Note: the PDK is modified. The flow below ran on ASAP7 with modified .lib files, in which the cells' delays, pin capacitances and power were randomly rescaled. The results are therefore not those of the original ASAP7. The other PDK files (.lef, .gds, wire RC) are unchanged.

==> config.mk <==
export PLATFORM = asap7
export DESIGN_NAME = serial_comparator_nb_flat
export DESIGN_NICKNAME = d
export VERILOG_FILES = /design/src/rtl/serial_comparator_nb_if.sv /design/src/rtl/serial_comparator_nb.sv /design/src/flat_wrapper.sv
export SDC_FILE = /design/constraint.sdc
export NUM_CORES = 1
export LEC_CHECK = 0
export ABC_AREA = 1
export BUFFER_PORTS_ARGS = -buffer_cell BUFx2_ASAP7_75t_R
export CORE_MARGIN = 1
export CORE_UTILIZATION = 24
export CORNER = TC
export DETAILED_ROUTE_END_ITERATION = 8
export SYNTH_ARGS = -nofsm -noshare
export SYNTH_HDL_FRONTEND = slang
export SYNTH_SLANG_ARGS = --single-unit
export TC_NLDM_LIB_FILES = /design/modified/asap7sc7p5t_AO_RVT_TT_nldm_211120.lib /design/modified/asap7sc7p5t_INVBUF_RVT_TT_nldm_220122.lib /design/modified/asap7sc7p5t_OA_RVT_TT_nldm_211120.lib /design/modified/asap7sc7p5t_SIMPLE_RVT_TT_nldm_211120.lib /design/modified/asap7sc7p5t_SEQ_RVT_TT_nldm_220123.lib
==> constraint.sdc <==
# times in ps, capacitances in fF
create_clock -name iClk -period 450 [get_ports iClk]
set_clock_uncertainty 15 [all_clocks]
set_input_delay 90 -clock iClk [delete_from_list [all_inputs] [get_ports iClk]]
set_output_delay 90 -clock iClk [all_outputs]
set_load 1 [all_outputs]
==> src/rtl/serial_comparator_nb_if.sv <==
// Handshake/operand bundle for serial_comparator_nb.
// Master drives the compare request; slave returns busy/done and the {G,E,L} result.
`default_nettype none

interface serial_comparator_nb_if #(
  parameter int WIDTH = 8
);
  logic             iStart;
  logic             iSigned;
  logic [WIDTH-1:0] iA;
  logic [WIDTH-1:0] iB;
  logic             oBusy;
  logic             oDone;
  logic [2:0]       oR;

  modport master (
    output iStart, iSigned, iA, iB,
    input  oBusy, oDone, oR
  );

  modport slave (
    input  iStart, iSigned, iA, iB,
    output oBusy, oDone, oR
  );
endinterface

`default_nettype wire

==> src/rtl/serial_comparator_nb.sv <==
// Bit-serial MSB-first magnitude comparator with start/done handshake and
// signed/unsigned mode; result encoded {G,E,L} on oR.
`default_nettype none

module serial_comparator_nb #(
  parameter int WIDTH      = 8,
  parameter bit EARLY_EXIT = 1'b1
) (
  input logic                   iClk,
  input logic                   iRst_n,
  serial_comparator_nb_if.slave bus
);

  localparam int              CW      = (WIDTH > 1) ? $clog2(WIDTH) : 1;
  localparam logic [CW-1:0]   CNT_TOP = CW'(WIDTH - 1);
  localparam logic [2:0]      R_NONE  = 3'b000;
  localparam logic [2:0]      R_GT    = 3'b100;
  localparam logic [2:0]      R_EQ    = 3'b010;
  localparam logic [2:0]      R_LT    = 3'b001;

  typedef enum logic [0:0] {
    IDLE = 1'b0,
    BUSY = 1'b1
  } state_t;

  state_t           state_q;
  logic [WIDTH-1:0] a_q;
  logic [WIDTH-1:0] b_q;
  logic             signed_q;
  logic             found_q;
  logic [CW-1:0]    cnt_q;
  logic [2:0]       held_q;
  logic [2:0]       r_q;
  logic             busy_q;
  logic             done_q;

  logic             a_bit;
  logic             b_bit;
  logic             bit_diff;
  logic             sign_pos;
  logic             a_wins;
  logic [2:0]       bit_res_d;
  logic [2:0]       final_res_d;

  // Operands shift left, so the bit under test is always the register MSB.
  always_comb begin
    a_bit       = a_q[WIDTH-1];
    b_bit       = b_q[WIDTH-1];
    bit_diff    = a_bit ^ b_bit;
    sign_pos    = signed_q && (cnt_q == CNT_TOP);
    // At the sign position a set bit means negative, so the winner flips.
    a_wins      = sign_pos ? b_bit : a_bit;
    bit_res_d   = a_wins ? R_GT : R_LT;
    final_res_d = R_EQ;
    if (found_q) begin
      final_res_d = held_q;
    end else if (bit_diff) begin
      final_res_d = bit_res_d;
    end
  end

  always_ff @(posedge iClk or negedge iRst_n) begin
    if (!iRst_n) begin
      state_q  <= IDLE;
      a_q      <= '0;
      b_q      <= '0;
      signed_q <= 1'b0;
      found_q  <= 1'b0;
      cnt_q    <= '0;
      held_q   <= R_NONE;
      r_q      <= R_NONE;
      busy_q   <= 1'b0;
      done_q   <= 1'b0;
    end else begin
      done_q <= 1'b0;
      case (state_q)
        IDLE: begin
          if (bus.iStart) begin
            a_q      <= bus.iA;
            b_q      <= bus.iB;
            signed_q <= bus.iSigned;
            found_q  <= 1'b0;
            held_q   <= R_NONE;
            cnt_q    <= CNT_TOP;
            r_q      <= R_NONE;
            busy_q   <= 1'b1;
            state_q  <= BUSY;
          end
        end
        BUSY: begin
          if (EARLY_EXIT && bit_diff && !found_q) begin
            r_q     <= bit_res_d;
            done_q  <= 1'b1;
            busy_q  <= 1'b0;
            state_q <= IDLE;
          end else if (cnt_q == '0) begin
            r_q     <= final_res_d;
            done_q  <= 1'b1;
            busy_q  <= 1'b0;
            found_q <= 1'b0;
            state_q <= IDLE;
          end else begin
            // Full-latency mode keeps the first verdict and ignores later bits.
            if (bit_diff && !found_q) begin
              found_q <= 1'b1;
              held_q  <= bit_res_d;
            end
            cnt_q <= cnt_q - CW'(1);
            a_q   <= {a_q[WIDTH-2:0], 1'b0};
            b_q   <= {b_q[WIDTH-2:0], 1'b0};
          end
        end
        default: begin
          state_q <= IDLE;
          busy_q  <= 1'b0;
        end
      endcase
    end
  end

  assign bus.oBusy = busy_q;
  assign bus.oDone = done_q;
  assign bus.oR    = r_q;

endmodule

`default_nettype wire

==> src/flat_wrapper.sv <==
// flat-port wrapper written by rule: the top's interface ports become plain ports
module serial_comparator_nb_flat 
#(
  parameter int WIDTH      = 8,
  parameter bit EARLY_EXIT = 1'b1
)
  (iClk, iRst_n, bus_iStart, bus_iSigned, bus_iA, bus_iB, bus_oBusy, bus_oDone, bus_oR);
  serial_comparator_nb_if #(.WIDTH(WIDTH)) bus_i ();
  input logic iClk;
  input logic iRst_n;
  input wire logic [$bits(bus_i.iStart)-1:0] bus_iStart;
  input wire logic [$bits(bus_i.iSigned)-1:0] bus_iSigned;
  input wire logic [$bits(bus_i.iA)-1:0] bus_iA;
  input wire logic [$bits(bus_i.iB)-1:0] bus_iB;
  output wire logic [$bits(bus_i.oBusy)-1:0] bus_oBusy;
  output wire logic [$bits(bus_i.oDone)-1:0] bus_oDone;
  output wire logic [$bits(bus_i.oR)-1:0] bus_oR;
  assign bus_i.iStart = bus_iStart;
  assign bus_i.iSigned = bus_iSigned;
  assign bus_i.iA = bus_iA;
  assign bus_i.iB = bus_iB;
  assign bus_oBusy = bus_i.oBusy;
  assign bus_oDone = bus_i.oDone;
  assign bus_oR = bus_i.oR;
  serial_comparator_nb #(.WIDTH(WIDTH), .EARLY_EXIT(EARLY_EXIT)) u_core (.iClk(iClk), .iRst_n(iRst_n), .bus(bus_i));
endmodule
==> asap7_excerpts/config.mk <==
# From asap7/config.mk (excerpt)
# The design's config.mk overrides what is set with ?=.
export DONT_USE_CELLS          = *x1p*_ASAP7* *xp*_ASAP7*
export DONT_USE_CELLS          += SDF* ICG*
export MIN_ROUTING_LAYER       ?= M2
export MIN_CLK_ROUTING_LAYER   ?= M4
export MAX_ROUTING_LAYER       ?= M7
==> asap7_excerpts/tech.lef <==
# From asap7/lef/asap7_tech_1x_201209.lef (excerpt)
LAYER M1
  TYPE ROUTING ;
  DIRECTION VERTICAL ;
  PITCH 0.036 ;
  WIDTH 0.018 ;
END M1
LAYER M2
  TYPE ROUTING ;
  DIRECTION HORIZONTAL ;
  WIDTH 0.018 ;
  PITCH 0.045 0.036 ;
END M2
LAYER M3
  TYPE ROUTING ;
  DIRECTION VERTICAL ;
  PITCH 0.036 ;
  WIDTH 0.018 ;
END M3
LAYER M4
  TYPE ROUTING ;
  DIRECTION HORIZONTAL ;
  PITCH 0.048 ;
  WIDTH 0.024 ;
END M4
LAYER M5
  TYPE ROUTING ;
  DIRECTION VERTICAL ;
  PITCH 0.048 ;
  WIDTH 0.024 ;
END M5
LAYER M6
  TYPE ROUTING ;
  DIRECTION HORIZONTAL ;
  PITCH 0.064 ;
  WIDTH 0.032 ;
END M6
LAYER M7
  TYPE ROUTING ;
  DIRECTION VERTICAL ;
  PITCH 0.064 ;
  WIDTH 0.032 ;
  TYPE ROUTING ;
  DIRECTION VERTICAL ;
END M7
# From asap7/lef/asap7sc7p5t_28_R_1x_220121a.lef (excerpt)
SITE asap7sc7p5t
  CLASS CORE ;
  SIZE 0.054 BY 0.270 ;
END asap7sc7p5t
==> asap7_excerpts/setRC.tcl <==
# From asap7/setRC.tcl (excerpt)
# kohm/um and fF/um, for estimates until the routed wires are extracted.
set_layer_rc -layer M2 -resistance 4.62311E-02 -capacitance 1.84542E-01
set_layer_rc -layer M3 -resistance 3.63251E-02 -capacitance 1.53955E-01
set_layer_rc -layer M4 -resistance 2.03083E-02 -capacitance 1.89434E-01
set_layer_rc -layer M5 -resistance 1.93005E-02 -capacitance 1.71593E-01
set_layer_rc -layer M6 -resistance 1.18619E-02 -capacitance 1.76146E-01
set_layer_rc -layer M7 -resistance 1.25311E-02 -capacitance 1.47030E-01
set_wire_rc -signal -resistance 3.23151E-02 -capacitance 1.73323E-01
set_wire_rc -clock -resistance 5.13971E-02 -capacitance 1.44549E-01
==> asap7_excerpts/modified/cells.lib <==
/* modified .lib: these are not the original PDK's values */
/* An excerpt, not the whole library; the values are the modified ones that the flow read. It holds,
   for a selection of cell families, the type with the most total area after synthesis of run 1.
   Some cells of the worst setup path after layout of run 1 are included. Some of that path's arcs
   have their delay table, with only the index points near the path's slews and loads. Of an arc's
   conditions, only those that set its delay on the path are kept. The other tables are samples, cut
   to their first index points. All files have the units and conditions of the first. Everything
   else is left out. */
/* /design/modified/asap7sc7p5t_AO_RVT_TT_nldm_211120.lib (modified) */
library (asap7sc7p5t_AO_RVT_TT_nldm_211120) {
  delay_model : table_lookup;
  capacitive_load_unit (1,ff);
  leakage_power_unit : "1pW";
  time_unit : "1ps";
  voltage_unit : "1V";
  input_threshold_pct_fall : 50;
  input_threshold_pct_rise : 50;
  nom_voltage : 0.7;
  output_threshold_pct_fall : 50;
  output_threshold_pct_rise : 50;
  slew_lower_threshold_pct_fall : 10;
  slew_lower_threshold_pct_rise : 10;
  slew_upper_threshold_pct_fall : 90;
  slew_upper_threshold_pct_rise : 90;
  lu_table_template (delay_template_7x7_x1) {
    variable_1 : input_net_transition;
    variable_2 : total_output_net_capacitance;
  }
  power_lut_template (power_template_7x7_x1) {
    variable_1 : input_transition_time;
    variable_2 : total_output_net_capacitance;
  }
  cell (AOI21x1_ASAP7_75t_R) {
    area : 0.11664;
    leakage_power () {
      value : 199.326;
    }
    pin (Y) {
      direction : output;
      function : "(!A1 * !B) + (!A2 * !B)";
      timing () {
        related_pin : "B";
        timing_sense : negative_unate;
        timing_type : combinational;
        when : "(A1 * !A2)";
        cell_rise (delay_template_7x7_x1) {
          index_1 ("5, 10, 20, 40");
          index_2 ("0.36, 0.72, 1.44");
          values ( \
            "5.63327, 6.5767, 8.42861", \
            "6.59501, 7.52262, 9.40813", \
            "8.36934, 9.52358, 11.4708", \
            "10.7761, 12.2688, 14.9071" \
          );
        }
      }
      internal_power () {
        related_pin : "B";
        when : "(!A1 * !A2)";
        rise_power (power_template_7x7_x1) {
          index_1 ("5, 10, 20");
          index_2 ("0.36, 0.72");
          values ( \
            "0.286632, 0.291093", \
            "0.280141, 0.285688", \
            "0.279844, 0.279776" \
          );
        }
      }
    }
    pin (A1) {
      direction : input;
      capacitance : 1.11252;
      rise_capacitance : 1.09883;
      fall_capacitance : 1.11252;
    }
    pin (A2) {
      direction : input;
      capacitance : 0.963289;
      rise_capacitance : 0.963289;
      fall_capacitance : 0.962465;
    }
    pin (B) {
      direction : input;
      capacitance : 1.13437;
      rise_capacitance : 1.13437;
      fall_capacitance : 1.1324;
    }
  }
}
/* /design/modified/asap7sc7p5t_INVBUF_RVT_TT_nldm_220122.lib (modified) */
library (asap7sc7p5t_INVBUF_RVT_TT_nldm_211120) {
  lu_table_template (delay_template_7x7_x1) {
    variable_1 : input_net_transition;
    variable_2 : total_output_net_capacitance;
  }
  cell (BUFx3_ASAP7_75t_R) {
    area : 0.08748;
    pin (Y) {
      direction : output;
      function : "A";
      timing () {
        related_pin : "A";
        timing_sense : positive_unate;
        timing_type : combinational;
        cell_rise (delay_template_7x7_x1) {
          index_1 ("5, 10");
          index_2 ("11.52, 23.04, 46.08, 92.16");
          values ( \
            "21.7833, 33.0053, 55.2847, 99.7801", \
            "23.0728, 34.2867, 56.5803, 101.077" \
          );
        }
      }
    }
    pin (A) {
      direction : input;
      capacitance : 0.585519;
      rise_capacitance : 0.585519;
      fall_capacitance : 0.585496;
    }
  }
  cell (BUFx6f_ASAP7_75t_R) {
    area : 0.1458;
    leakage_power () {
      value : 822.637;
    }
    pin (Y) {
      direction : output;
      function : "A";
    }
    pin (A) {
      direction : input;
      capacitance : 1.11867;
      rise_capacitance : 1.11757;
      fall_capacitance : 1.11867;
    }
  }
  cell (INVx1_ASAP7_75t_R) {
    area : 0.04374;
    leakage_power () {
      value : 80.8309;
    }
    pin (Y) {
      direction : output;
      function : "!A";
    }
    pin (A) {
      direction : input;
      capacitance : 0.743914;
      rise_capacitance : 0.743914;
      fall_capacitance : 0.743576;
    }
  }
  cell (INVx2_ASAP7_75t_R) {
    area : 0.05832;
    pin (Y) {
      direction : output;
      function : "!A";
      timing () {
        related_pin : "A";
        timing_sense : negative_unate;
        timing_type : combinational;
        cell_fall (delay_template_7x7_x1) {
          index_1 ("20, 40, 80");
          index_2 ("2.88, 5.76");
          values ( \
            "7.65667, 10.683", \
            "10.1921, 14.2966", \
            "13.5146, 19.2579" \
          );
        }
      }
    }
    pin (A) {
      direction : input;
      capacitance : 1.43137;
      rise_capacitance : 1.43137;
      fall_capacitance : 1.42993;
    }
  }
}
/* /design/modified/asap7sc7p5t_OA_RVT_TT_nldm_211120.lib (modified) */
library (asap7sc7p5t_OA_RVT_TT_nldm_211120) {
  lu_table_template (delay_template_7x7_x1) {
    variable_1 : input_net_transition;
    variable_2 : total_output_net_capacitance;
  }
  cell (OA21x2_ASAP7_75t_R) {
    area : 0.10206;
    leakage_power () {
      value : 172.487;
    }
    pin (Y) {
      direction : output;
      function : "(A1 * B) + (A2 * B)";
      timing () {
        related_pin : "A1";
        timing_sense : positive_unate;
        timing_type : combinational;
        cell_rise (delay_template_7x7_x1) {
          index_1 ("5, 10, 20");
          index_2 ("1.44, 2.88, 5.76");
          values ( \
            "14.0934, 16.5575, 20.8344", \
            "15.1096, 17.572, 21.8436", \
            "17.3214, 19.7464, 24.0255" \
          );
        }
      }
    }
    pin (A1) {
      direction : input;
      capacitance : 0.621246;
      rise_capacitance : 0.612802;
      fall_capacitance : 0.621246;
    }
    pin (A2) {
      direction : input;
      capacitance : 0.655078;
      rise_capacitance : 0.653995;
      fall_capacitance : 0.655078;
    }
    pin (B) {
      direction : input;
      capacitance : 0.641372;
      rise_capacitance : 0.641372;
      fall_capacitance : 0.632924;
    }
  }
}
/* /design/modified/asap7sc7p5t_SIMPLE_RVT_TT_nldm_211120.lib (modified) */
library (asap7sc7p5t_SIMPLE_RVT_TT_nldm_211120) {
  lu_table_template (delay_template_7x7_x1) {
    variable_1 : input_net_transition;
    variable_2 : total_output_net_capacitance;
  }
  power_lut_template (power_template_7x7_x1) {
    variable_1 : input_transition_time;
    variable_2 : total_output_net_capacitance;
  }
  cell (AND2x2_ASAP7_75t_R) {
    area : 0.08748;
    leakage_power () {
      value : 211.198;
    }
    pin (Y) {
      direction : output;
      function : "(A * B)";
      timing () {
        related_pin : "A";
        timing_sense : positive_unate;
        timing_type : combinational;
        cell_rise (delay_template_7x7_x1) {
          index_1 ("5, 10, 20");
          index_2 ("1.44, 2.88");
          values ( \
            "19.2292, 22.775", \
            "20.4278, 23.963", \
            "22.7123, 26.2414" \
          );
        }
      }
    }
    pin (A) {
      direction : input;
      capacitance : 0.550992;
      rise_capacitance : 0.550992;
      fall_capacitance : 0.535917;
    }
    pin (B) {
      direction : input;
      capacitance : 0.600007;
      rise_capacitance : 0.599668;
      fall_capacitance : 0.600007;
    }
  }
  cell (NAND2x1_ASAP7_75t_R) {
    area : 0.08748;
    leakage_power () {
      value : 169.698;
    }
    pin (Y) {
      direction : output;
      function : "(!A) + (!B)";
      timing () {
        related_pin : "B";
        timing_sense : negative_unate;
        timing_type : combinational;
        cell_fall (delay_template_7x7_x1) {
          index_1 ("80, 160, 320");
          index_2 ("0.72, 1.44");
          values ( \
            "9.26904, 12.405", \
            "11.1767, 15.4399", \
            "12.5296, 18.416" \
          );
        }
      }
      internal_power () {
        related_pin : "B";
        rise_power (power_template_7x7_x1) {
          index_1 ("5, 10");
          index_2 ("0.72, 1.44");
          values ( \
            "0.234613, 0.243946", \
            "0.225383, 0.232695" \
          );
        }
      }
    }
    pin (A) {
      direction : input;
      capacitance : 1.26743;
      rise_capacitance : 1.26743;
      fall_capacitance : 1.22108;
    }
    pin (B) {
      direction : input;
      capacitance : 1.26762;
      rise_capacitance : 1.26572;
      fall_capacitance : 1.26762;
    }
  }
  cell (NAND2x2_ASAP7_75t_R) {
    area : 0.1458;
    pin (Y) {
      direction : output;
      function : "(!A) + (!B)";
      timing () {
        related_pin : "A";
        timing_sense : negative_unate;
        timing_type : combinational;
        cell_rise (delay_template_7x7_x1) {
          index_1 ("40, 80, 160");
          index_2 ("11.52, 23.04, 46.08");
          values ( \
            "25.3569, 38.4906, 65.0789", \
            "33.824, 47.4017, 73.6554", \
            "46.7075, 64.3191, 91.4295" \
          );
        }
      }
    }
    pin (A) {
      direction : input;
      capacitance : 2.46022;
      rise_capacitance : 2.46022;
      fall_capacitance : 2.36485;
    }
    pin (B) {
      direction : input;
      capacitance : 2.61059;
      rise_capacitance : 2.60882;
      fall_capacitance : 2.61059;
    }
  }
  cell (OR3x1_ASAP7_75t_R) {
    area : 0.08748;
    leakage_power () {
      value : 183.743;
    }
    pin (Y) {
      direction : output;
      function : "(A) + (B) + (C)";
      timing () {
        related_pin : "A";
        timing_sense : positive_unate;
        timing_type : combinational;
        cell_rise (delay_template_7x7_x1) {
          index_1 ("5, 10, 20");
          index_2 ("0.72, 1.44");
          values ( \
            "8.64806, 10.6372", \
            "9.73726, 11.7227", \
            "11.606, 13.5962" \
          );
        }
      }
    }
    pin (A) {
      direction : input;
      capacitance : 0.591509;
      rise_capacitance : 0.591509;
      fall_capacitance : 0.589412;
    }
    pin (B) {
      direction : input;
      capacitance : 0.553062;
      rise_capacitance : 0.541743;
      fall_capacitance : 0.553062;
    }
    pin (C) {
      direction : input;
      capacitance : 0.553348;
      rise_capacitance : 0.540973;
      fall_capacitance : 0.553348;
    }
  }
  cell (TIEHIx1_ASAP7_75t_R) {
    area : 0.04374;
    leakage_power () {
      value : 1.08727;
    }
    pin (H) {
      direction : output;
      function : "1";
    }
  }
  cell (XNOR2x1_ASAP7_75t_R) {
    area : 0.17496;
    leakage_power () {
      value : 329.934;
    }
    pin (Y) {
      direction : output;
      function : "(A * B) + (!A * !B)";
      timing () {
        related_pin : "A";
        timing_sense : positive_unate;
        timing_type : combinational;
        when : "B";
        cell_rise (delay_template_7x7_x1) {
          index_1 ("5, 10, 20");
          index_2 ("0.72, 1.44");
          values ( \
            "12.5798, 13.9979", \
            "13.5167, 14.8724", \
            "15.5597, 16.9087" \
          );
        }
      }
    }
    pin (A) {
      direction : input;
      capacitance : 1.61073;
      rise_capacitance : 1.57554;
      fall_capacitance : 1.61073;
    }
    pin (B) {
      direction : input;
      capacitance : 1.60733;
      rise_capacitance : 1.59577;
      fall_capacitance : 1.60733;
    }
  }
}
/* /design/modified/asap7sc7p5t_SEQ_RVT_TT_nldm_220123.lib (modified) */
library (asap7sc7p5t_SEQ_RVT_TT_nldm_220123) {
  lu_table_template (delay_template_7x7) {
    variable_1 : input_net_transition;
    variable_2 : total_output_net_capacitance;
  }
  power_lut_template (passive_power_template_7x1) {
    variable_1 : input_transition_time;
  }
  cell (DFFASRHQNx1_ASAP7_75t_R) {
    area : 0.37908;
    leakage_power () {
      value : 525.17;
    }
    pin (QN) {
      direction : output;
      function : "IQN";
      timing () {
        related_pin : "CLK";
        timing_sense : non_unate;
        timing_type : rising_edge;
        cell_fall (delay_template_7x7) {
          index_1 ("10, 20, 40");
          index_2 ("0.72, 1.44");
          values ( \
            "40.5208, 44.8934", \
            "43.0389, 47.4127", \
            "47.2824, 51.6614" \
          );
        }
      }
    }
    pin (CLK) {
      direction : input;
      capacitance : 0.472157;
      rise_capacitance : 0.472157;
      fall_capacitance : 0.470318;
      internal_power () {
        when : "(!D * !RESETN * !SETN * !QN)";
        rise_power (passive_power_template_7x1) {
          index_1 ("5, 10");
          values ( \
            "0.312406, 0.309006" \
          );
        }
      }
    }
    pin (D) {
      direction : input;
      capacitance : 0.572913;
      rise_capacitance : 0.572913;
      fall_capacitance : 0.56993;
    }
    pin (RESETN) {
      direction : input;
      capacitance : 0.754586;
      rise_capacitance : 0.754586;
      fall_capacitance : 0.75207;
    }
    pin (SETN) {
      direction : input;
      capacitance : 1.10104;
      rise_capacitance : 1.09878;
      fall_capacitance : 1.10104;
    }
    ff (IQN,IQNN) {
      clear : "!SETN";
      clocked_on : "CLK";
      next_state : "!D";
      preset : "!RESETN";
    }
  }
}
# results with the modified .lib
* The excerpt's cells in the synthesized netlist of run 1 *
instances and area
  cell type        number  area (µm²)
  DFFASRHQNx1      26      9.856
  NAND2x1          45      3.937
  AOI21x1          22      2.566
  NAND2x2          17      2.479
  INVx1            48      2.100
  OA21x2           14      1.429
  BUFx6f           3       0.437
  INVx2            3       0.175
  OR3x1            2       0.175
  XNOR2x1          1       0.175
  AND2x2           1       0.087
  BUFx3            1       0.087
  TIEHIx1          1       0.044
  other types (9)  26      3.499
  all cells        210     27.046

* Cell delays on the worst setup path of the routed design of run 1 *
Loads are pin plus wire capacitance. Wire resistance can move a delay away from a plain table lookup.

start of the path
  path kind = reg2reg
  clock arrival at the launching flip-flop = 36.2 ps

arc by arc
  cell type    arc      transitions  input wire delay (ps)  slew at the input (ps)  fanout  load (fF)  cell delay (ps)  output arrival (ps)
  DFFASRHQNx1  CLK->QN  rise->fall   0.0                    32.3                    1       0.60       44.9             81.1
  BUFx3        A->Y     fall->fall   0.0                    14.7                    33      36.66      31.9             113.1
  NAND2x2      A->Y     fall->rise   6.2                    76.8                    18      22.79      42.5             161.7
  INVx2        A->Y     rise->fall   9.2                    76.7                    4       3.72       14.8             185.7
  AOI21x1      B->Y     fall->rise   0.1                    17.9                    1       0.63       8.8              194.6
  BUFx3        A->Y     rise->rise   0.0                    9.6                     18      35.96      41.6             236.2
  NAND2x1      B->Y     rise->fall   10.1                   92.4                    1       1.28       12.1             258.4
  NAND2x1      A->Y     fall->rise   0.1                    15.5                    1       0.83       8.4              266.9

at the end point
  data arrival time = 267.0 ps
  required time = 459.3 ps
  path slack = 192.3 ps

# results with the modified .lib
==> results by group, run 1 <==
Finish
  • Share of cells above drive strength 1: 0.266
  • # nets final: 274
  • Commonest non-fill, non-tap cells in the layout: 48 x INVx1, 45 x NAND2x1, 27 x BUFx2
  • Fill count: 545
  • Area Growth Syn to Fin: 15.3%
  • # diodes: 0
  • Finished Layout Cells: 330
  • Commonest non-fill, non-tap cell in the layout: INVx1

STA
  • RSZ-0062 raised after global routing: no
  • Slew headroom: 0.660
  • Peak Freq: 3880 MHz
  • Fin. Hold Viols: 0
  • WHS: 28.3 ps
  • Fin crit share: 0.573
  • Fin. max-slew vios: 0
  • Worst-Margin Slew: 109 ps
  • Final setup violation count: 0
  • Worst Slack Setup Final: approximately 190 ps
  • Period minus WS final: about 260 ps
  • Setup TNS: 0 ps

GRT
  • Vias in the first global route: around 1700
  • Largest net degree at the start of global routing: 34
  • Global-route wire length before repair: 722 um
  • Overall Global Routing Usage: 0.0337
  • GR Overflow Total: 0

Setup path
  • WS Path Type: flop to flop
  • Critical-path cell list: BUFx3 > NAND2x2 > INVx2 > AOI21x1 > BUFx3 > NAND2x1 > NAND2x1
  • CP Buf/Inv Count: 3
  • CP top delay family: buffers and inverters
  • CP required: 459 ps
  • CP startpoint: u_core.state_q
  • CP Max Fanout: 33
  • CP Launch Type: flop
  • Max incr delay on CP: 45 ps
  • Critical path arrival: between 200 and 300 ps
  • Crit path max-delay cell type: DFFASRHQNx1
  • Critical Path End Type: flop
  • Worst R2R Start: u_core.state_q

Drt
  • Final routed DRC violation total: 0
  • M3 wire len: about 210 um
  • TritonRoute pass-1 iters: 3
  • Initial drt markers: 32
  • DR WL M4: 29 um
  • Wl on M2: ~170 um
  • Antenna-violating nets left: 0
  • Vias: approximately 1700
  • Wirelength per Cell: 1.28 um
  • Detailed-route wire length: approximately 420 um
  • Vias per cell: 5.02

Hold path
  • Worst Min Path Start: u_core.bus.oR[1]
  • Hold Crit Class: flop to flop

Clock network
  • Clock Path Buffers: 2
  • CTS Hold Bufs: 0
  • Worst-skew pair later-pin latency: 37 ps
  • Post_cts resized: 0
  • Setup Fix Bufs, Post-CTS: 0
  • CTS sink cnt: 26
  • Clk slew on worst S/H paths: about 32 ps
  • CTS tree: done
  • H-tree depth: 1
  • Clock root cell: BUFx2
  • CTS buffer count: 3

Die
  • Core area: 111 um2
  • Chip height: around 13 um
  • Initial Util: 0.243
  • IO Count: 25
  • # rows: 39
  • Die Area: 159 um2
  • Die X: 12.6 um

Logic synthesis
  • Netlist cell types: 22
  • Primary FF master, synth: DFFASRHQNx1
  • Synth Register Bits: 26
  • Largest area contributor in the netlist: DFFASRHQNx1
  • Warning count from the yosys run: 1
  • Syn avg cell area: 0.129 um2
  • Largest cells by area after synthesis: DFFASRHQNx1 36%, NAND2x1 15%, AOI21x1 9.5%
  • Post-synthesis sequential area ratio: 0.364
  • Post-synth top area share: 0.364
  • Synth async-reset ratio: 1.00
  • Mapped Cells: 210
  • Syn Std Cell Area: between 20 and 30 um2

Power
  • Leakage power: slightly above 30 nW
  • Peak supply drop: 3.55 mV
  • Part of the power in combinational logic: 0.646
  • Sequential share of power: 0.302
  • Net Switching: 0.272 mW
  • PwrDens: 17400 mW/mm2
  • P_int: 0.271 mW
  • Clk pwr share: 0.051
  • Switch share: 0.500

Job
  • Number of max-cap violations: 0

Place
  • Routability congestion estimate: 0.506
  • Post-DP HPWL: 327 um
  • Port Buffers: 24
  • Placed Cells: 327
  • Dpl ws: 190 ps

Run status
  • Outcome: finished clean
-- path summary, 6_finish.rpt --
path,endpoint,slack (ps),depth (start not counted)
min,u_core.bus.oR[1],28,3
max in group asynchronous,u_core.b_q[3],346,1
min in group asynchronous,u_core.bus.oR[2],48,1
max reg2reg,u_core.b_q[4],192,7
max,u_core.b_q[4],192,7
min reg2reg,u_core.bus.oR[1],28,3
-- power groups by stage --
stage	registers [mW]	logic (mW)	clock network (mW)
2_1_floorplan	0.152	0.366	0
3_5_place_dp	0.167	0.354	0
6_report	0.164	0.351	0.0279
4_1_cts	0.165	0.355	0.0285
5_1_grt	0.166	0.369	0.0307
3_3_place_gp	0.167	0.352	0
-- cells by family after synthesis --
group	share of synthesized area
compound gates	0.185
buf+inv	0.138
flops	0.364
simple gates	0.304
xor+xnor	0.00647
other cells	0.00162
-- synth_stat cells, types with 3 or more instances --
cell / number
DFFASRHQNx1: 26
AO21x1: 3
NAND2x1: 45
NAND3x1: 6
BUFx6f: 3
AOI21x1: 22
OAI21x1: 5
OA21x2: 14
BUFx2: 5
INVx1: 48
INVx2: 3
NAND2x2: 17
-- layout make-up --
type	count	area [um2]	area share
tap	78	2.27	0.0730
sequential	26	9.86	0.316
timing repair buffer	26	1.92	0.0617
clock buffer	3	0.219	0.00702
multi-input combinational	119	13.4	0.430
tie	26	1.14	0.0365
inverter	52	2.35	0.0753
-- state kept, by name, indices dropped and copies added (netlist names) --
register / flops
u_core.signed_q: 1
u_core.bus.oR: 3
u_core.cnt_q: 3
u_core.bus.oDone: 1
u_core.b_q: 8
u_core.a_q: 8
u_core.bus.oBusy: 1
u_core.state_q: 1
-- layer usage --
metal  share of wire  global-route usage
M2              0.41              0.0742
M3              0.50              0.0692
M4             0.068              0.0138
M5             0.026             0.00688
M6                 0                   0
M7                 0                   0
-- tightest hold or removal path, stage by stage, from the launching register on --
cell,delay [ps]
DFFASRHQNx1,43
INVx1,6
AOI21x1,6
INVx1,3
-- per-stage QoR --
stage | cell area, um2 | power [mW] | util
floorplan | 28.1 | 0.518 | -
global placement | 31.0 | 0.519 | 0.278
detailed placement | 31.0 | 0.521 | 0.278
CTS | 31.2 | 0.548 | 0.280
global route | 31.2 | 0.566 | 0.280
finish | 31.2 | 0.543 | 0.280
Power figures use the tool's default switching activity.
==> inputs of run 2 (changes only) <==
--- a/config.mk
+++ b/config.mk
@@ -5,7 +5,7 @@
 export SDC_FILE = /design/constraint.sdc
 export NUM_CORES = 1
 export LEC_CHECK = 0
-export ABC_AREA = 1
+export ABC_AREA = 0
 export BUFFER_PORTS_ARGS = -buffer_cell BUFx2_ASAP7_75t_R
 export CORE_MARGIN = 1
 export CORE_UTILIZATION = 24
==> constraint.sdc (replaced) <==
# times in ps, capacitances in fF
create_clock -name iClk -period 260 [get_ports iClk]
set_clock_uncertainty 15 [all_clocks]
set_input_delay 52 -clock iClk [delete_from_list [all_inputs] [get_ports iClk]]
set_output_delay 52 -clock iClk [all_outputs]
set_load 1 [all_outputs]
# results with the modified .lib
==> run 2 against run 1 <==
Compared with the run above: area after synthesis fell by 23%; via count down 18%; critical path depth down 2; register-to-register slack worse by 150 ps; flip-flop and latch count is the same; design area shrank 19%; critical endpoint is now u_core.cnt_q[1]; die area fell by 19%; largest cell class is now sequential cells; clock power increased by 100%.
==> results by group, run 2 <==
STA
  • Fin. Hold Viols: 0 (unchanged)
  • Fin crit share: 0.831 (was 0.573)
  • Period minus WS final: 216 ps (was 258 ps)
  • Slew headroom: 0.725 (was 0.660)
  • Setup TNS: 0 ps (unchanged)
  • Final setup violation count: 0 (unchanged)
  • Worst-Margin Slew: 88.0 ps (was 109 ps)
  • Peak Freq: 4630 MHz (was 3880 MHz)
  • RSZ-0062 raised after global routing: no (unchanged)
  • WHS: 7.45 ps (was 28.3 ps)
  • Fin. max-slew vios: 0 (unchanged)

Job
  • Number of max-cap violations: 0 (unchanged)

Hold path
  • Worst Hold Endpoint: u_core.a_q[0] (was u_core.bus.oR[1])
  • Worst Min Path Start: bus_iA[0] (was u_core.bus.oR[1])
  • Worst Hold Path Cells: 3 (unchanged)
  • Hold Crit Class: input port to flop (was flop to flop)

Logic synthesis
  • Netlist cell types: 27 (was 22)
  • Largest area contributor in the netlist: DFFASRHQNx1 (unchanged)
  • Largest cells by area after synthesis: DFFASRHQNx1 47%, AOI21x1 8.4%, OA211x2 7.8% (was DFFASRHQNx1 36%, NAND2x1 15%, AOI21x1 9.5%)
  • Post-synth top area share: 0.473 (was 0.364)
  • Post-synth top cells: 26 x DFFASRHQNx1, 16 x NOR2x1, 15 x AOI21x1, 14 x AND2x2, 14 x OA211x2 (was 48 x INVx1, 45 x NAND2x1, 26 x DFFASRHQNx1, 22 x AOI21x1, 17 x NAND2x2)
  • XOR/XNOR Fraction of Synth Area: 0.00769 (was 0.00647)
  • Simple-Gate Fraction of Synth Area: 0.201 (was 0.304)
  • Compound-Gate Fraction of Synth Area: 0.239 (was 0.185)
  • Mapped Cells: 138 (was 210)
  • Primary FF master, synth: DFFASRHQNx1 (unchanged)
  • Post-synthesis sequential area ratio: 0.473 (was 0.364)
  • Synth async-reset ratio: 1.00 (unchanged)
  • Synth Register Bits: 26 (unchanged)
  • Warning count from the yosys run: 1 (unchanged)
  • Adder-cell share of the synthesized area: 0 (unchanged)
  • Syn Std Cell Area: 20.8 um2 (was 27.0 um2)
  • Largest family of logic cells by synthesized area: compound AO/OA/AOI/OAI gates (was simple AND/OR/NAND/NOR gates)
  • Most common cell in the synthesized netlist: DFFASRHQNx1 (was INVx1)
  • Syn avg cell area: 0.151 um2 (was 0.129 um2)

Setup path
  • Critical Path End Type: flop (unchanged)
  • CP Buf/Inv Count: 1 (was 3)
  • CP startpoint: u_core.a_q[7] (was u_core.state_q)
  • CP Max Fanout: 15 (was 33)
  • CP required: 269 ps (was 459 ps)
  • Worst R2R Start: u_core.a_q[7] (was u_core.state_q)
  • Crit path max-delay cell type: DFFASRHQNx1 (unchanged)
  • Critical path arrival: 225 ps (was 267 ps)
  • Reg2reg end: u_core.cnt_q[1] (was u_core.b_q[4])
  • CP Launch Type: flop (unchanged)
  • Worst Reg-to-Reg Cells: 5 (was 7)
  • Critical-path cell list: XOR2x2 > OAI21x1 > NAND2x2 > INVx2 > OA211x2 (was BUFx3 > NAND2x2 > INVx2 > AOI21x1 > BUFx3 > NAND2x1 > NAND2x1)
  • Max incr delay on CP: 61 ps (was 45 ps)
  • WS Path Type: flop to flop (unchanged)
  • R2r setup slk: 44 ps (was 192 ps)
  • CP top delay family: flip-flops (was buffers and inverters)

Drt
  • Wl on M2: 161 um (was 173 um)
  • Final routed DRC violation total: 0 (unchanged)
  • Initial drt markers: 56 (was 32)
  • Vias: 1355 (was 1657)
  • Detailed-route wire length: 370 um (was 424 um)
  • DR WL M4: 31 um (was 29 um)
  • Vias per cell: 5.33 (was 5.02)
  • TritonRoute pass-1 iters: 3 (unchanged)
  • M3 wire len: 168 um (was 210 um)
  • Antenna-violating nets left: 0 (unchanged)
  • Wirelength per Cell: 1.46 um (was 1.28 um)

Place
  • Post-DP HPWL: 278 um (was 327 um)
  • Routability congestion estimate: 0.528 (was 0.506)
  • Port Buffers: 24 (unchanged)
  • Placed Cells: 250 (was 327)

Finish
  • Fill count: 411 (was 545)
  • Commonest non-fill, non-tap cells in the layout: 27 x BUFx2, 26 x DFFASRHQNx1, 26 x TIEHIx1 (was 48 x INVx1, 45 x NAND2x1, 27 x BUFx2)
  • # diodes: 0 (unchanged)
  • Finished Layout Cells: 254 (was 330)
  • FF/Latch Area: 9.86 um2 (unchanged)
  • Multi-input gate area: 9.33 um2 (was 13.4 um2)
  • Commonest non-fill, non-tap cell in the layout: BUFx2 (was INVx1)
  • Share of cells above drive strength 1: 0.371 (was 0.266)
  • Area Growth Syn to Fin: 21.5% (was 15.3%)
  • Largest regs: u_core.a_q: 8 flops, u_core.b_q: 8 flops (unchanged)
  • # nets final: 207 (was 274)

Clock network
  • Worst-skew pair later-pin latency: 36 ps (was 37 ps)
  • CTS buffer count: 3 (unchanged)
  • Clk slew on worst S/H paths: 33 ps (was 32 ps)
  • CTS sink cnt: 26 (unchanged)
  • Clock root cell: BUFx2 (unchanged)
  • Clock Path Buffers: 2 (unchanged)
  • Post_cts resized: 0 (unchanged)
  • H-tree depth: 1 (unchanged)
  • Setup Fix Bufs, Post-CTS: 0 (unchanged)
  • CTS Hold Bufs: 0 (unchanged)
  • CTS tree: done (unchanged)

Power
  • Leakage power: 24.9 nW (was 30.7 nW)
  • P_int: 0.448 mW (was 0.271 mW)
  • Part of the power in combinational logic: 0.522 (was 0.646)
  • Net Switching: 0.274 mW (was 0.272 mW)
  • Clk pwr share: 0.078 (was 0.051)
  • Peak supply drop: 5.23 mV (was 3.55 mV)
  • Sequential share of power: 0.400 (was 0.302)
  • PwrDens: 28500 mW/mm2 (was 17400 mW/mm2)
  • Switch share: 0.379 (was 0.500)

GRT
  • Vias in the first global route: 1291 (was 1693)
  • Largest net degree at the start of global routing: 27 (was 34)
  • Overall Global Routing Usage: 0.0375 (was 0.0337)
  • GR Overflow Total: 0 (unchanged)
  • Global-route wire length before repair: 607 um (was 722 um)

Die
  • Initial Util: 0.245 (was 0.243)
  • IO Count: 25 (unchanged)
  • # rows: 34 (was 39)
  • Die X: 11.3 um (was 12.6 um)
  • Chip height: 11.3 um (was 12.6 um)
  • Die Area: 128 um2 (was 159 um2)
  • Core area: 85.3 um2 (was 111 um2)

Run status
  • Outcome: finished clean (unchanged)
[run 2: cell count changes in the layout (fill, tap and decap cells not counted), sizes merged, moves of 11 or more]
cell / delta
NAND2: -58
OA211: +14
NOR2: +16
OA21: -11
INV: -37
AND2: +13
[run 2: through the flow]
step	instance area, um2	setup WS [ps]	total power [mW]	utilization
5_1_grt	25.3	34.8	0.750	0.297
6_report	25.3	43.8	0.721	0.297
3_5_place_dp	25.0	50.0	0.674	0.293
4_1_cts	25.3	43.8	0.727	0.297
2_1_floorplan	21.9	79.5	0.648	-
3_3_place_gp	25.0	53.2	0.673	0.293
[run 2: layout make-up]
type / instances / share of cell area
Timing Repair Buffer: 27 / 0.0794
Clock buffer: 4 / 0.0132
Tap cell: 68 / 0.0783
Inverter: 15 / 0.0270
Tie cell: 26 / 0.0449
Sequential cell: 26 / 0.389
Multi-Input combinational cell: 88 / 0.368
[run 2: worst max-delay path by stage]
stage / endpoint / cells past startpoint
after floorplan: u_core.b_q[7] / 5
after global placement: u_core.cnt_q[1] / 5
after detailed placement: u_core.cnt_q[1] / 5
after CTS: u_core.cnt_q[1] / 5
after global routing: u_core.cnt_q[1] / 5
final: u_core.cnt_q[1] / 5
[run 2: worst reg2reg max path, stage by stage (launching register included)]
cell and delay [ps]:
DFFASRHQNx1 61, XOR2x2 31, OAI21x1 35, NAND2x2 29, INVx2 16, OA211x2 18
[run 2: kinds of logic (layout without fill, tap and decap cells)]
logic type / count (synthesis) / after routing
buffers and inverters: 23 / 46
and+or+nand+nor: 44 / 44
AOI/OAI and AO/OA: 43 / 43
DFF: 26 / 26
other: 1 / 26
xor gates and xnor gates: 1 / 1
[run 2: power groups by stage]
stage                     Sequential (mW)  Clock (mW)  Combinational, mW
after CTS                           0.289      0.0570              0.381
after global routing                0.293      0.0612              0.396
after global placement              0.293           0              0.380
after detailed placement            0.294           0              0.380
after floorplan                     0.283           0              0.365
final                               0.288      0.0563              0.377
[run 2: routing by layer]
layer / part of all wire / up-vias / global-route usage
M7: 0 / - / 0
M6: 0 / 0 / 0
M5: 0.024 / 0 / 0.00700
M4: 0.084 / 14 / 0.0183
M3: 0.45 / 68 / 0.0687
M2: 0.44 / 738 / 0.0900
M1: - / 535 / -
==> inputs of run 3 (changes only) <==
==> constraint.sdc (replaced) <==
# times in ps, capacitances in fF
create_clock -name iClk -period 210 [get_ports iClk]
set_clock_uncertainty 15 [all_clocks]
set_input_delay 42 -clock iClk [delete_from_list [all_inputs] [get_ports iClk]]
set_output_delay 42 -clock iClk [all_outputs]
set_load 1 [all_outputs]
# results with the modified .lib
==> run 3 against run 2 <==
Compared with the run above: via count increased by 6.7%; clock power increased by 22%; core utilization increased by 1.3 points; fmax increased by 11%; register-to-register slack got worse by 29 ps; worst hold slack got worse by 2.4 ps; die area unchanged; final cell count increased by 5.1%; flip-flop and latch count unchanged.
==> results by group, run 3 (synthesis gave the netlist of run 2 again) <==
Setup path
  • CP Launch Type: flop (unchanged)
  • CP required: 222 ps (was 269 ps)
  • Critical path arrival: 207 ps (was 225 ps)
  • Worst Reg-to-Reg Cells: 5 (unchanged)
  • Max incr delay on CP: 52 ps (was 61 ps)
  • R2r setup slk: 15 ps (was 44 ps)
  • Reg2reg end: u_core.b_q[4] (was u_core.cnt_q[1])
  • WS Path Type: flop to flop (unchanged)
  • Critical-path cell list: XOR2x2 > OAI21x1 > NAND2x2 > BUFx3 > AOI21x1 (was XOR2x2 > OAI21x1 > NAND2x2 > INVx2 > OA211x2)
  • Critical Path End Type: flop (unchanged)
  • CP Max Fanout: 15 (unchanged)
  • Worst R2R Start: u_core.a_q[7] (unchanged)
  • Crit path max-delay cell type: DFFASRHQNx1 (unchanged)

Hold path
  • Worst Min Path Start: bus_iA[0] (unchanged)
  • Worst Hold Endpoint: u_core.a_q[0] (unchanged)
  • Worst Hold Path Cells: 4 (was 3)
  • Hold Crit Class: input port to flop (unchanged)

Clock network
  • Post_cts resized: 0 (unchanged)
  • CTS sink cnt: 26 (unchanged)
  • CTS Hold Bufs: 2 (was 0)
  • CTS tree: done (unchanged)
  • Clock root cell: BUFx2 (unchanged)
  • H-tree depth: 1 (unchanged)
  • CTS buffer count: 3 (unchanged)
  • Clk slew on worst S/H paths: 37 ps (was 33 ps)
  • Worst-skew pair later-pin latency: 38 ps (was 36 ps)
  • Setup Fix Bufs, Post-CTS: 0 (unchanged)
  • Clock Path Buffers: 2 (unchanged)

Place
  • Post-DP HPWL: 295 um (was 278 um)
  • Port Buffers: 24 (unchanged)
  • Routability congestion estimate: 0.506 (was 0.528)

Die
  • Die X: 11.3 um (unchanged)
  • Initial Util: 0.245 (unchanged)
  • IO Count: 25 (unchanged)
  • Die Area: 128 um2 (unchanged)
  • Chip height: 11.3 um (unchanged)
  • Core area: 85.3 um2 (unchanged)
  • # rows: 34 (unchanged)

Finish
  • # nets final: 220 (was 207)
  • Multi-input gate area: 9.33 um2 (unchanged)
  • Commonest non-fill, non-tap cell in the layout: BUFx2 (unchanged)
  • Final cell utilization of the core: 0.310 (was 0.297)
  • Commonest non-fill, non-tap cells in the layout: 32 x BUFx2, 26 x DFFASRHQNx1, 26 x TIEHIx1 (was 27 x BUFx2, 26 x DFFASRHQNx1, 26 x TIEHIx1)
  • # diodes: 0 (unchanged)
  • Area Growth Syn to Fin: 26.7% (was 21.5%)
  • FF/Latch Area: 9.86 um2 (unchanged)
  • Fill count: 412 (was 411)
  • Largest regs: u_core.a_q: 8 flops, u_core.b_q: 8 flops (unchanged)
  • Share of cells above drive strength 1: 0.412 (was 0.371)

STA
  • RSZ-0062 raised after global routing: no (unchanged)
  • Period minus WS final: 195 ps (was 216 ps)
  • Setup TNS: 0 ps (unchanged)
  • Peak Freq: 5120 MHz (was 4630 MHz)
  • Final setup violation count: 0 (unchanged)
  • Fin. max-slew vios: 0 (unchanged)
  • Fin. Hold Viols: 0 (unchanged)
  • Fin crit share: 0.931 (was 0.831)
  • Slew headroom: 0.713 (was 0.725)
  • Worst-Margin Slew: 92.0 ps (was 88.0 ps)

Drt
  • Final routed DRC violation total: 0 (unchanged)
  • Antenna-violating nets left: 0 (unchanged)
  • Initial drt markers: 35 (was 56)
  • Vias per cell: 5.42 (was 5.33)
  • Wirelength per Cell: 1.46 um (about the same)
  • TritonRoute pass-1 iters: 3 (unchanged)
  • Detailed-route wire length: 391 um (was 370 um)
  • Vias: 1446 (was 1355)

GRT
  • GR Overflow Total: 0 (unchanged)
  • Vias in the first global route: 1403 (was 1291)
  • Largest net degree at the start of global routing: 27 (unchanged)
  • Overall Global Routing Usage: 0.0400 (was 0.0375)
  • Global-route wire length before repair: 646 um (was 607 um)

Job
  • Number of max-cap violations: 0 (unchanged)

Power
  • Peak supply drop: 7.63 mV (was 5.23 mV)
  • Leakage power: 27.7 nW (was 24.9 nW)
  • PwrDens: 35100 mW/mm2 (was 28500 mW/mm2)

Run status
  • Outcome: finished clean (unchanged)
==> run 3: cell count changes in the layout (fill, tap and decap cells not counted), sizes merged <==
cell  change
INV       +1
BUF      +12
==> run 3: worst max-delay path by stage <==
stage,start,to,slack (ps),cells after the start
final,u_core.a_q[7],u_core.b_q[4],15,5
after global routing,u_core.b_q[7],u_core.a_q[2],5,5
after CTS,u_core.a_q[7],u_core.b_q[4],14,5
after detailed placement,u_core.a_q[7],u_core.b_q[4],18,5
after global placement,u_core.b_q[7],u_core.b_q[3],22,5
after floorplan,u_core.a_q[7],u_core.b_q[7],29,5
==> run 3: worst max-delay path: cells and delay by family (launching register included) <==
family,cells,cell delay [ps]
AND/OR/NAND/NOR,1,17
XOR/XNOR,1,27
buffers and inverters,1,25
AO/OA/AOI/OAI,2,45
flip-flops,1,52
==> run 3: per-stage QoR <==
step | power (mW) | hold WS (ps) | area (um2) | instances | setup slack, ps
3_5_place_dp | 0.867 | 25.6 | 25.8 | 258 | 17.9
2_1_floorplan | 0.802 | 11.1 | 21.9 | 163 | 29.5
5_1_grt | 0.966 | 3.30 | 26.4 | 267 | 4.69
6_report | 0.927 | 5.08 | 26.4 | 267 | 14.6
3_3_place_gp | 0.864 | 25.4 | 25.8 | 258 | 21.7
4_1_cts | 0.933 | 0.0389 | 26.2 | 264 | 13.7
==> run 3: routing by layer <==
metal | vias up | routed length [um] | global-route usage
M7 | - | 0 | 0
M6 | 0 | 0 | 0
M5 | 0 | 10 | 0.0103
M4 | 15 | 38 | 0.0164
M3 | 74 | 187 | 0.0771
M2 | 796 | 154 | 0.0919
M1 | 561 | - | -
==> run 3: layout make-up <==
class	instances	area share
Clock inverter	1	0.00276
Multi-Input combinational cell	88	0.353
Clock buffer	3	0.00828
Tie cell	26	0.0430
Sequential cell	26	0.373
Tap cell	68	0.0751
Timing Repair Buffer	40	0.119
Inverter	15	0.0259
==> run 3: power breakdown <==
part	leakage [nW]	switching [mW]	internal (mW)
sequential	8.62	0.0521	0.291
clock	0.533	0.0492	0.0194
combinational	18.5	0.249	0.266
total	27.7	0.350	0.577
